===== src/rtl/mul6_pkg.sv =====
// Shared widths and FSM state encoding for the 6x6 shift-and-add multiplier.
package mul6_pkg;

   localparam int unsigned WIDTH  = 6;
   localparam int unsigned PROD_W = 12;
   localparam int unsigned CNT_W  = 3;

   typedef enum logic [1:0] {
      ST_IDLE = 2'b00,
      ST_RUN  = 2'b01,
      ST_DONE = 2'b10
   } state_e;

endpackage


===== src/rtl/mul6_shift_add_rca6.sv =====
// 6-bit ripple-carry adder (RCA6); purely combinational sum and carry-out.
module rca6
   import mul6_pkg::*;
(
   input  logic [WIDTH-1:0] i_a,
   input  logic [WIDTH-1:0] i_b,
   input  logic             i_cin,
   output logic [WIDTH-1:0] o_sum_c,
   output logic             o_cout_c
);

   logic [WIDTH:0] w_c;

   assign w_c[0] = i_cin;

   for (genvar i = 0; i < int'(WIDTH); i++) begin : g_fa
      assign o_sum_c[i]  = i_a[i] ^ i_b[i] ^ w_c[i];
      assign w_c[i+1]    = (i_a[i] & i_b[i]) | (w_c[i] & (i_a[i] ^ i_b[i]));
   end

   assign o_cout_c = w_c[WIDTH];

endmodule


===== src/rtl/mul6_shift_add.sv =====
// Sequential 6x6 unsigned shift-and-add multiplier with valid/ready on both sides.
// One RCA6 add per RUN cycle; product is the live P register.
module mul6_shift_add
   import mul6_pkg::*;
#(
   parameter int unsigned P_WIDTH = WIDTH,
   parameter int unsigned P_CNT_W = CNT_W
)(
   input  logic                   clk,
   input  logic                   rst_n,
   input  logic                   in_valid,
   output logic                   in_ready,
   input  logic [P_WIDTH-1:0]     a,
   input  logic [P_WIDTH-1:0]     b,
   output logic                   out_valid,
   input  logic                   out_ready,
   output logic [2*P_WIDTH-1:0]   product
);

   if (P_WIDTH != WIDTH || P_CNT_W != CNT_W) begin : g_bad_param
      $error("mul6_shift_add: width is fixed by RCA6 (WIDTH=6, CNT_W=3)");
   end

   state_e               r_state,  w_state_nxt;
   logic [WIDTH-1:0]     r_mcand,  w_mcand_nxt;
   logic [PROD_W-1:0]    r_p,      w_p_nxt;
   logic [CNT_W-1:0]     r_cnt,    w_cnt_nxt;
   logic                 r_in_ready;
   logic                 r_out_valid;

   logic [WIDTH-1:0]     w_add_b;
   logic [WIDTH-1:0]     w_sum;
   logic                 w_cout;

   // Adding zero when P[0]=0 yields {0, acc_hi}, so one adder covers both cases
   assign w_add_b = r_p[0] ? r_mcand : WIDTH'(0);

   rca6 u_add (
      .i_a      (r_p[PROD_W-1:WIDTH]),
      .i_b      (w_add_b),
      .i_cin    (1'b0),
      .o_sum_c  (w_sum),
      .o_cout_c (w_cout)
   );

   // State and datapath registers
   always_ff @(posedge clk or negedge rst_n) begin
      if (!rst_n) begin
         r_state     <= ST_IDLE;
         r_mcand     <= '0;
         r_p         <= '0;
         r_cnt       <= '0;
         r_in_ready  <= 1'b1;
         r_out_valid <= 1'b0;
      end else begin
         r_state     <= w_state_nxt;
         r_mcand     <= w_mcand_nxt;
         r_p         <= w_p_nxt;
         r_cnt       <= w_cnt_nxt;
         r_in_ready  <= (w_state_nxt == ST_IDLE);
         r_out_valid <= (w_state_nxt == ST_DONE);
      end
   end

   // Next-state and datapath update
   always_comb begin
      w_state_nxt = r_state;
      w_mcand_nxt = r_mcand;
      w_p_nxt     = r_p;
      w_cnt_nxt   = r_cnt;
      case (r_state)
         ST_IDLE: begin
            if (in_valid) begin
               w_mcand_nxt = a;
               w_p_nxt     = {WIDTH'(0), b};
               w_cnt_nxt   = '0;
               w_state_nxt = ST_RUN;
            end
         end
         ST_RUN: begin
            w_p_nxt   = {w_cout, w_sum, r_p[WIDTH-1:1]};
            w_cnt_nxt = r_cnt + CNT_W'(1);
            if (r_cnt == CNT_W'(WIDTH - 1)) begin
               w_state_nxt = ST_DONE;
            end
         end
         ST_DONE: begin
            if (out_ready) begin
               w_state_nxt = ST_IDLE;
            end
         end
         default: begin
            w_state_nxt = ST_IDLE;
         end
      endcase
   end

   assign in_ready  = r_in_ready;
   assign out_valid = r_out_valid;
   assign product   = r_p;

endmodule


===== config.mk =====
export PLATFORM = asap7
export DESIGN_NAME = mul6_shift_add
export DESIGN_NICKNAME = d
export VERILOG_FILES = /design/src/rtl/mul6_pkg.sv /design/src/rtl/mul6_shift_add_rca6.sv /design/src/rtl/mul6_shift_add.sv
export SDC_FILE = /design/constraint.sdc
export NUM_CORES = 1
export LEC_CHECK = 0
export ABC_AREA = 1
export ABC_CLOCK_PERIOD_IN_PS = 1119
export BUFFER_PORTS_ARGS = -buffer_cell BUFx2_ASAP7_75t_R
export CORE_ASPECT_RATIO = 1.25
export CORE_MARGIN = 1
export CORE_UTILIZATION = 35
export CORNER = WC
export DETAILED_ROUTE_END_ITERATION = 7
export HOLD_SLACK_MARGIN = 8.0
export SETUP_SLACK_MARGIN = 20.0
export SYNTH_ARGS = -nofsm -noshare
export SYNTH_HDL_FRONTEND = slang
export SYNTH_HIERARCHICAL = 1
export SYNTH_MINIMUM_KEEP_SIZE = 0
export SYNTH_SLANG_ARGS = --single-unit

===== constraint.sdc =====
# times in ps, capacitances in fF
create_clock -name clk -period 1119 [get_ports clk]
set_input_delay 111.9 -clock clk [delete_from_list [all_inputs] [get_ports clk]]
set_output_delay 111.9 -clock clk [all_outputs]
set_load 0.5 [all_outputs]

==> results of run 1 <==
## layout make-up
| cell class | count | area share |
|---|---|---|
| well taps | 62 | 0.0732 |
| clock buffers | 3 | 0.00885 |
| multi-input cells | 72 | 0.342 |
| clock inverters | 1 | 0.00295 |
| repair buffers | 29 | 0.0856 |
| inverters | 33 | 0.0750 |
| tie cells | 25 | 0.0443 |
| flip-flops and latches | 24 | 0.368 |
## synthesized netlist by cell type, drive strengths merged (2+ instances only)
cell type	count
AO22	6
AOI21	2
BUF	6
DFFASRHQN	24
FA	6
INV	33
NAND2	14
NAND3	2
NOR2	15
OAI21	21
## layout by cell type, fill, tap and decap left out
cell type	instances
AOI21x1	2
TIELOx1	1
XOR2x2	1
XNOR2x2	1
INVx1	19
OAI22x1	1
AO21x1	1
NOR2x1	15
FAx1	6
AND3x1	1
NAND3x1	2
NOR3x1	1
OAI21x1	21
BUFx2	32
NAND2x1	14
AO22x2	6
INVx3	15
TIEHIx1	24
DFFASRHQNx1	24
## worst max path at each step
stage / from / slack [ps] / to
floorplan: product[0] / 468 / product[10]
global placement: product[0] / 436 / product[10]
detailed placement: product[0] / 423 / product[10]
CTS: product[0] / 419 / product[10]
global route: product[0] / 391 / product[10]
finish: product[0] / 423 / product[10]
## flip-flops by register name (all words and copies together) (netlist names)
register and count:
r_cnt 3, r_mcand 6, out_valid 1, in_ready 1, r_state 1, product 12
## power groups by stage
stage | clock [W] | sequential [W] | combinational [W]
2_1_floorplan | 0 | 0.0000400 | 0.0000654
3_3_place_gp | 0 | 0.0000425 | 0.0000715
3_5_place_dp | 0 | 0.0000427 | 0.0000727
4_1_cts | 0.00000929 | 0.0000420 | 0.0000727
5_1_grt | 0.00000960 | 0.0000426 | 0.0000770
6_report | 0.00000880 | 0.0000418 | 0.0000716
## layer usage
metal / share of wire / wire, um
M7: 0 / 0
M6: 0 / 0
M2: 0.36 / 120
M3: 0.52 / 171
M5: 0.057 / 19
M4: 0.060 / 20
## cells by family after synthesis
logic type | after synthesis | share of synthesized area
AO/OA/AOI/OAI | 31 | 0.189
other | 2 | 0.00436
flip-flops | 24 | 0.454
XOR/XNOR | 2 | 0.0160
buffers and inverters | 39 | 0.121
adder cells (fa/ha/maj) | 6 | 0.0611
AND/OR/NAND/NOR | 33 | 0.155
## stage by stage
| step | utilization | setup slack [ps] |
|---|---|---|
| finish | 0.441 | 423 |
| global route | 0.441 | 391 |
| CTS | 0.441 | 419 |
| detailed placement | 0.435 | 423 |
| global placement | 0.435 | 436 |
| floorplan | - | 468 |
==> metrics, run 1 <==
status finished, final reports clean; vias 1226; Cell Area, Synth 20.0 um^2; die area 91.7 um^2; placed insts 245; f_max 1440 MHz; CTS tree built; DP HPWL 267 um; FF/Latch Area 9.10 um^2; CTS sink cnt 24; ratio of cells with drive above 1 in the final layout 0.294; GR Util All Layers 0.0496; Via-to-Cell Ratio 4.92; CP Launch Type register; area leader, netlist DFFASRHQNx1; Resized cells post-CTS 0; TritonCTS Buffers 3; Yosys reg bits 24; CP Max Fanout 7; sw frac 0.435; worst hold path class in2async; initial DRC count 9; top cell type's share of synthesized area 0.454; Post-route DRC 0; busiest grt layer M3; H-tree levels 1; Psw 0.0000531 W; P&R area growth vs syn 23.2%; Power Density 4950 nW/um^2; Rel. slew slack 0.364; largest net degree at the start of global routing 25; TritonRoute pass-1 iters 3; RD Place Congestion 0.482; Clock Tree Buf Depth 2; CP top delay family adder cells; Pleak 207 nW; Clk Latency, worst-skew pair 75 ps; fin area 24.7 um^2; asr flop ratio synth 1.00; M3 Resource Use GR 0.104; worst hold slack 52.9 ps; Detailed Route WL 331 um; input/output buffers 29; reg-to-reg startpoint product[0]; Rows 31; Starting Density 0.358; CP cell instances NOR2x1 -> FAx1 -> INVx3 -> FAx1 -> INVx3 -> FAx1 -> INVx3 -> FAx1 -> INVx3 -> FAx1 -> INVx3 -> FAx1 -> INVx3 -> AO22x2; number of cells on the critical path 14; post-cts hold buffer count 0; Seq pwr share 0.342; area occupied by multi-input gates 8.44 um^2; Core Region 56.0 um^2; Yosys cell types 21; worst endpoint data arrival time 754 ps; crit end category register; fin. max-slew vios 0; fillcell total 318; final period utilization 0.622; GRT M4 Usage 0.0161; RSZ-0062 raised after global routing false; placed cell areas 24.4 um^2; Req. time, crit path 1177 ps; r2r setup slk 423 ps; WL/cell 1.33 um; Cells after Synth 137; CTS root buf BUFx2; Final setup viols 0; fin crit period 696 ps; Final TNS setup 0 ps; Clock power frac 0.072; worst slew pin tran 203 ps; ys flop type DFFASRHQNx1; Final Total Pwr 0.000122 W; M2 Usage GRT 0.0948; VDD IR max 0.800 mV; FF-to-FF path depth 14; P_int 0.0000689 W; num ports 30; Die X 8.77 um; Post-CTS Setup Bufs 0; sequential-to-total area share from yosys stat 0.454; # Max-Cap Violations 0; nets@finish 210; CP peak stage delay 145 ps; syn_area_per_cell 0.146 um^2; GR Overflow Total 0; synth top area cells DFFASRHQNx1 (45%), OAI21x1 (12%), NOR2x1 (6.5%); via count of the first global-routing pass 1337; Worst path slowest cell DFFASRHQNx1; antenna-violating nets left 0; first-pass GRT wire length 580 um; Post-Layout Cell Count 249; Worst-path clk slew 68 ps; CP Class reg2reg; Synthesis Warnings 33; Ant. Diodes 0; combinational share of power 0.586; Final Hold Fails 0; die height 10.5 um; Fin Clk Skew 8.32 ps; R2R Path End product[10]; WP buf/inv 6
Power figures use the tool's default switching activity.
==> run 2, diff against run 1 <==
- ABC_CLOCK_PERIOD_IN_PS: 1119 -> 650
- clock period: 1119 -> 650 ps (I/O delays scaled with it)
==> metrics, run 2 (synthesis gave the netlist of run 1 again) <==
Post-route DRC 0; Final setup viols 0; H-tree levels 1; RD Place Congestion 0.485; Rel. slew slack 0.346; crit end category register; f_max 1580 MHz; R2R Path End product[10]; final period utilization 0.973; via count of the first global-routing pass 1316; GR Overflow Total 0; startpoint of the most critical hold path a[5]; CP Class reg2reg; nets@finish 221; placed insts 246; Final Hold Fails 0; CTS tree built; M3 Wirelength 161 um; initial DRC count 11; r2r setup slk 18 ps; FF-to-FF path depth 14; WP buf/inv 6; Routed M2 length 113 um; RSZ-0062 raised after global routing true; max reg flops 12; CP top delay family adder cells; Rows 31; most common cell after layout, fill and taps aside BUFx2; # Max-Cap Violations 0; VDD IR max 1.39 mV; P&R area growth vs syn 27.2%; fin. max-slew vios 0; worst hold path class in2reg; WL/cell 1.19 um; Hold Crit Depth 3; Ant. Diodes 0; die height 10.5 um; worst hold slack 12.6 ps; fin crit period 632 ps; ratio of cells with drive above 1 in the final layout 0.333; CP Launch Type register; commonest cells after routing, fill and taps aside BUFx2 (43), DFFASRHQNx1 (24), TIEHIx1 (24), OAI21x1 (21), INVx1 (19); Power Density 8290 nW/um^2; status finished, final reports clean; post-layout utilization of the core 0.455; Final Total Pwr 0.000211 W; Req. time, crit path 697 ps; worst endpoint data arrival time 680 ps; reg-to-reg startpoint r_mcand[0]; worst slew pin tran 209 ps; vias 1276; Worst path slowest cell DFFASRHQNx1; Starting Density 0.358; TritonCTS Buffers 3; die area 91.7 um^2; GR Util All Layers 0.0469; Die X 8.77 um; num ports 30; Core Region 56.0 um^2; input/output buffers 29; Detailed Route WL 310 um; Resized cells post-CTS 0; CTS root buf BUFx2; Post-Layout Cell Count 260; Worst-path clk slew 65 ps; largest net degree at the start of global routing 25; CP peak stage delay 103 ps; Clock Tree Buf Depth 2; TritonRoute pass-1 iters 2; DP HPWL 254 um; Clk Latency, worst-skew pair 74 ps; first-pass GRT wire length 562 um; Via-to-Cell Ratio 4.91; worst min-delay path endpoint r_mcand[5]; CP cell instances NOR2x1 -> FAx1 -> INVx3 -> FAx1 -> INVx3 -> FAx1 -> INVx3 -> FAx1 -> INVx3 -> FAx1 -> INVx3 -> FAx1 -> INVx3 -> AO22x2; CP Max Fanout 2; Pleak 217 nW; Fin Clk Skew 8.81 ps; CTS sink cnt 24; antenna-violating nets left 0; M4 wire length 20 um
[run 2: cell count changes in the layout (fill, tap and decap cells not counted)]
cell	before	now
BUFx2	32	43
[run 2: per-stage QoR]
step           worst slack, ps  TNS (ps)  area, um^2
3_5_place_dp              15.4         0        24.5
6_report                  17.6         0        25.5
2_1_floorplan             13.4         0        21.1
3_3_place_gp              21.8         0        24.5
5_1_grt                  -8.46     -8.46        25.5
4_1_cts                   10.1         0        25.2
[run 2: layout make-up]
cell class	instances	area, um^2
fill	293	30.5
sequential	24	9.10
multi-input combinational	72	8.44
timing repair buffer	40	2.92
inverter	33	1.85
tap	62	1.81
tie	25	1.09
clock buffer	3	0.219
clock inverter	1	0.0729
[run 2: power by group]
part           total [W]  switching [W]  leakage, nW  internal (W)
clock network  0.0000146      0.0000103         3.89    0.00000430
registers      0.0000701      0.0000116         56.1     0.0000585
logic           0.000127      0.0000692          157     0.0000574
[run 2: metal layers]
layer  vias up  share of wire  GRT usage
M1         496              -          -
M2         705           0.36     0.0960
M3          53           0.52     0.0956
M4          22          0.065     0.0157
M5           0          0.048     0.0218
M6           0              0          0
M7           -              0          0
[run 2: what timing repair did]
item	CTS	global route
hold buffers	5	4
endpoints found under the setup margin	1	1
pin swaps	1	0
hold endpoints to repair	17	4
setup buffers	1	0
[run 2: worst max-delay path by stage]
stage | end | from | depth (start not counted)
2_1_floorplan | product[10] | product[0] | 15
3_3_place_gp | product[10] | r_mcand[0] | 14
3_5_place_dp | product[10] | r_mcand[0] | 14
4_1_cts | product[10] | product[0] | 14
5_1_grt | product[10] | product[0] | 14
6_report | product[10] | r_mcand[0] | 14
[run 2: worst min-delay path: stages]
cell and delay [ps]:
BUFx2 24, NAND2x1 18, OAI21x1 13
==> run 3, diff against run 2 <==
- CORE_UTILIZATION: 35 -> 55
- PLACE_DENSITY: default -> 0.8
==> metrics, run 3 (synthesis gave the netlist of run 1 again) <==
status finished, final reports clean; RSZ-0062 raised after global routing true; Power Density 8500 nW/um^2; worst hold slack 9.71 ps; worst slew pin tran 202 ps; CP Max Fanout 2; GR Overflow Total 0; Final Hold Fails 0; DP HPWL 254 um; Final TNS setup 0 ps; CTS tree built; nets@finish 219; initial DRC count 14; Core Region 34.6 um^2; Post-route DRC 0; f_max 1560 MHz; CTS root buf BUFx2; CP Launch Point product[0]; combinational share of power 0.599; Final Total Pwr 0.000212 W; RD Place Congestion 0.493; Clock power frac 0.070; H-tree levels 1; WL/cell 1.25 um; CP Class reg2reg; fin crit period 640 ps; max reg flops 12; final period utilization 0.984; fillcell total 180; Pleak 215 nW; crit end category register; FF/Latch Area 9.10 um^2; Die X 7.40 um; CTS sink cnt 24; CP peak stage delay 105 ps; P_int 0.000120 W; VDD IR max 3.87 mV; fin. max-slew vios 0; Seq pwr share 0.332; Rows 24; R2R Path End product[10]; last element of the critical path product[10]; Starting Density 0.579; sw frac 0.433; first-pass GRT wire length 538 um; Detailed Route WL 304 um; reg-to-reg startpoint product[0]; Via-to-Cell Ratio 5.06; Worst-path clk slew 66 ps; # Max-Cap Violations 0; worst hold path class in2reg; commonest cells after routing, fill and taps aside BUFx2 (41), DFFASRHQNx1 (24), TIEHIx1 (24), OAI21x1 (21), INVx1 (19); num ports 30; TritonRoute pass-1 iters 2; input/output buffers 29; Psw 0.0000918 W; die area 64.8 um^2; GR Util All Layers 0.0642; fin area 24.9 um^2; Final setup viols 0; placed insts 232; via count of the first global-routing pass 1291; placed cell areas 24.1 um^2; Clk Latency, worst-skew pair 74 ps; Ant. Diodes 0; Fin Clk Skew 8.28 ps; die height 8.75 um; Resized cells post-CTS 0; r2r setup slk 10 ps; FF-to-FF path depth 14; ratio of cells with drive above 1 in the final layout 0.327; CP cell instances NOR2x1 -> FAx1 -> INVx3 -> FAx1 -> INVx3 -> FAx1 -> INVx3 -> FAx1 -> INVx3 -> FAx1 -> INVx3 -> FAx1 -> INVx3 -> AO22x2; largest net degree at the start of global routing 25; vias 1234; CP Launch Type register; Post-Layout Cell Count 244; P&R area growth vs syn 24.4%; Worst path slowest cell DFFASRHQNx1; Rel. slew slack 0.369; antenna-violating nets left 0; most common cell after layout, fill and taps aside BUFx2; area occupied by multi-input gates 8.44 um^2; TritonCTS Buffers 3; Req. time, crit path 700 ps; Clock Tree Buf Depth 2; worst endpoint data arrival time 690 ps
==> run 3: cell types whose count changed in the layout (fill, tap and decap cells not counted) <==
cell / before / now
BUFx2: 43 / 41
==> run 3: area by class of cell <==
| cell class | count | area share |
|---|---|---|
| inverter | 33 | 0.0742 |
| clock inverter | 1 | 0.00292 |
| clock buffer | 3 | 0.00877 |
| tie | 25 | 0.0438 |
| sequential | 24 | 0.365 |
| multi-input combinational | 72 | 0.338 |
| tap | 48 | 0.0561 |
| timing repair buffer | 38 | 0.111 |
==> run 3: worst min-delay path by stage <==
stage,start,to,cells past startpoint
after global placement,r_mcand[5],r_mcand[5],1
after CTS,a[2],r_mcand[2],3
after floorplan,rst_n,in_ready,0
after detailed placement,r_mcand[4],r_mcand[4],1
after global routing,a[1],r_mcand[1],3
final,a[1],r_mcand[1],3
==> run 3: per-layer routing <==
layer	track usage	wire length (um)	part of all wire	up-vias
M4	0.0277	31	0.10	15
M1	-	-	-	493
M7	0	0	0	-
M2	0.134	105	0.35	663
M3	0.131	155	0.51	63
M6	0	0	0	0
M5	0.0205	12	0.039	0
==> run 3: critical path: cells and delay by family (launching register included) <==
family,cells,cell delay (ps)
fa+ha+maj,6,326
buf+inv,6,121
flops,1,105
compound gates,1,35
simple gates,1,29
==> run 3: what timing repair did <==
action	in CTS	in global routing
endpoints found under the hold margin	26	3
cloned	0	0
setup buffers	1	0
pin swaps	1	0
hold buffers	4	3
setup endpoints to repair	1	1
==> run 3: metrics by stage <==
stage | util | worst slack [ps]
6_report | 0.720 | 10.3
5_1_grt | 0.720 | -11.8
4_1_cts | 0.714 | 2.99
3_5_place_dp | 0.695 | 4.55
3_3_place_gp | 0.695 | 23.8
2_1_floorplan | - | 13.4
==> run 3: power by group through the flow <==
stage	combinational [W]	sequential (W)	clock [W]
3_5_place_dp	0.000127	0.0000719	0
2_1_floorplan	0.000113	0.0000688	0
4_1_cts	0.000128	0.0000706	0.0000153
5_1_grt	0.000135	0.0000715	0.0000161
6_report	0.000127	0.0000703	0.0000148
3_3_place_gp	0.000125	0.0000712	0
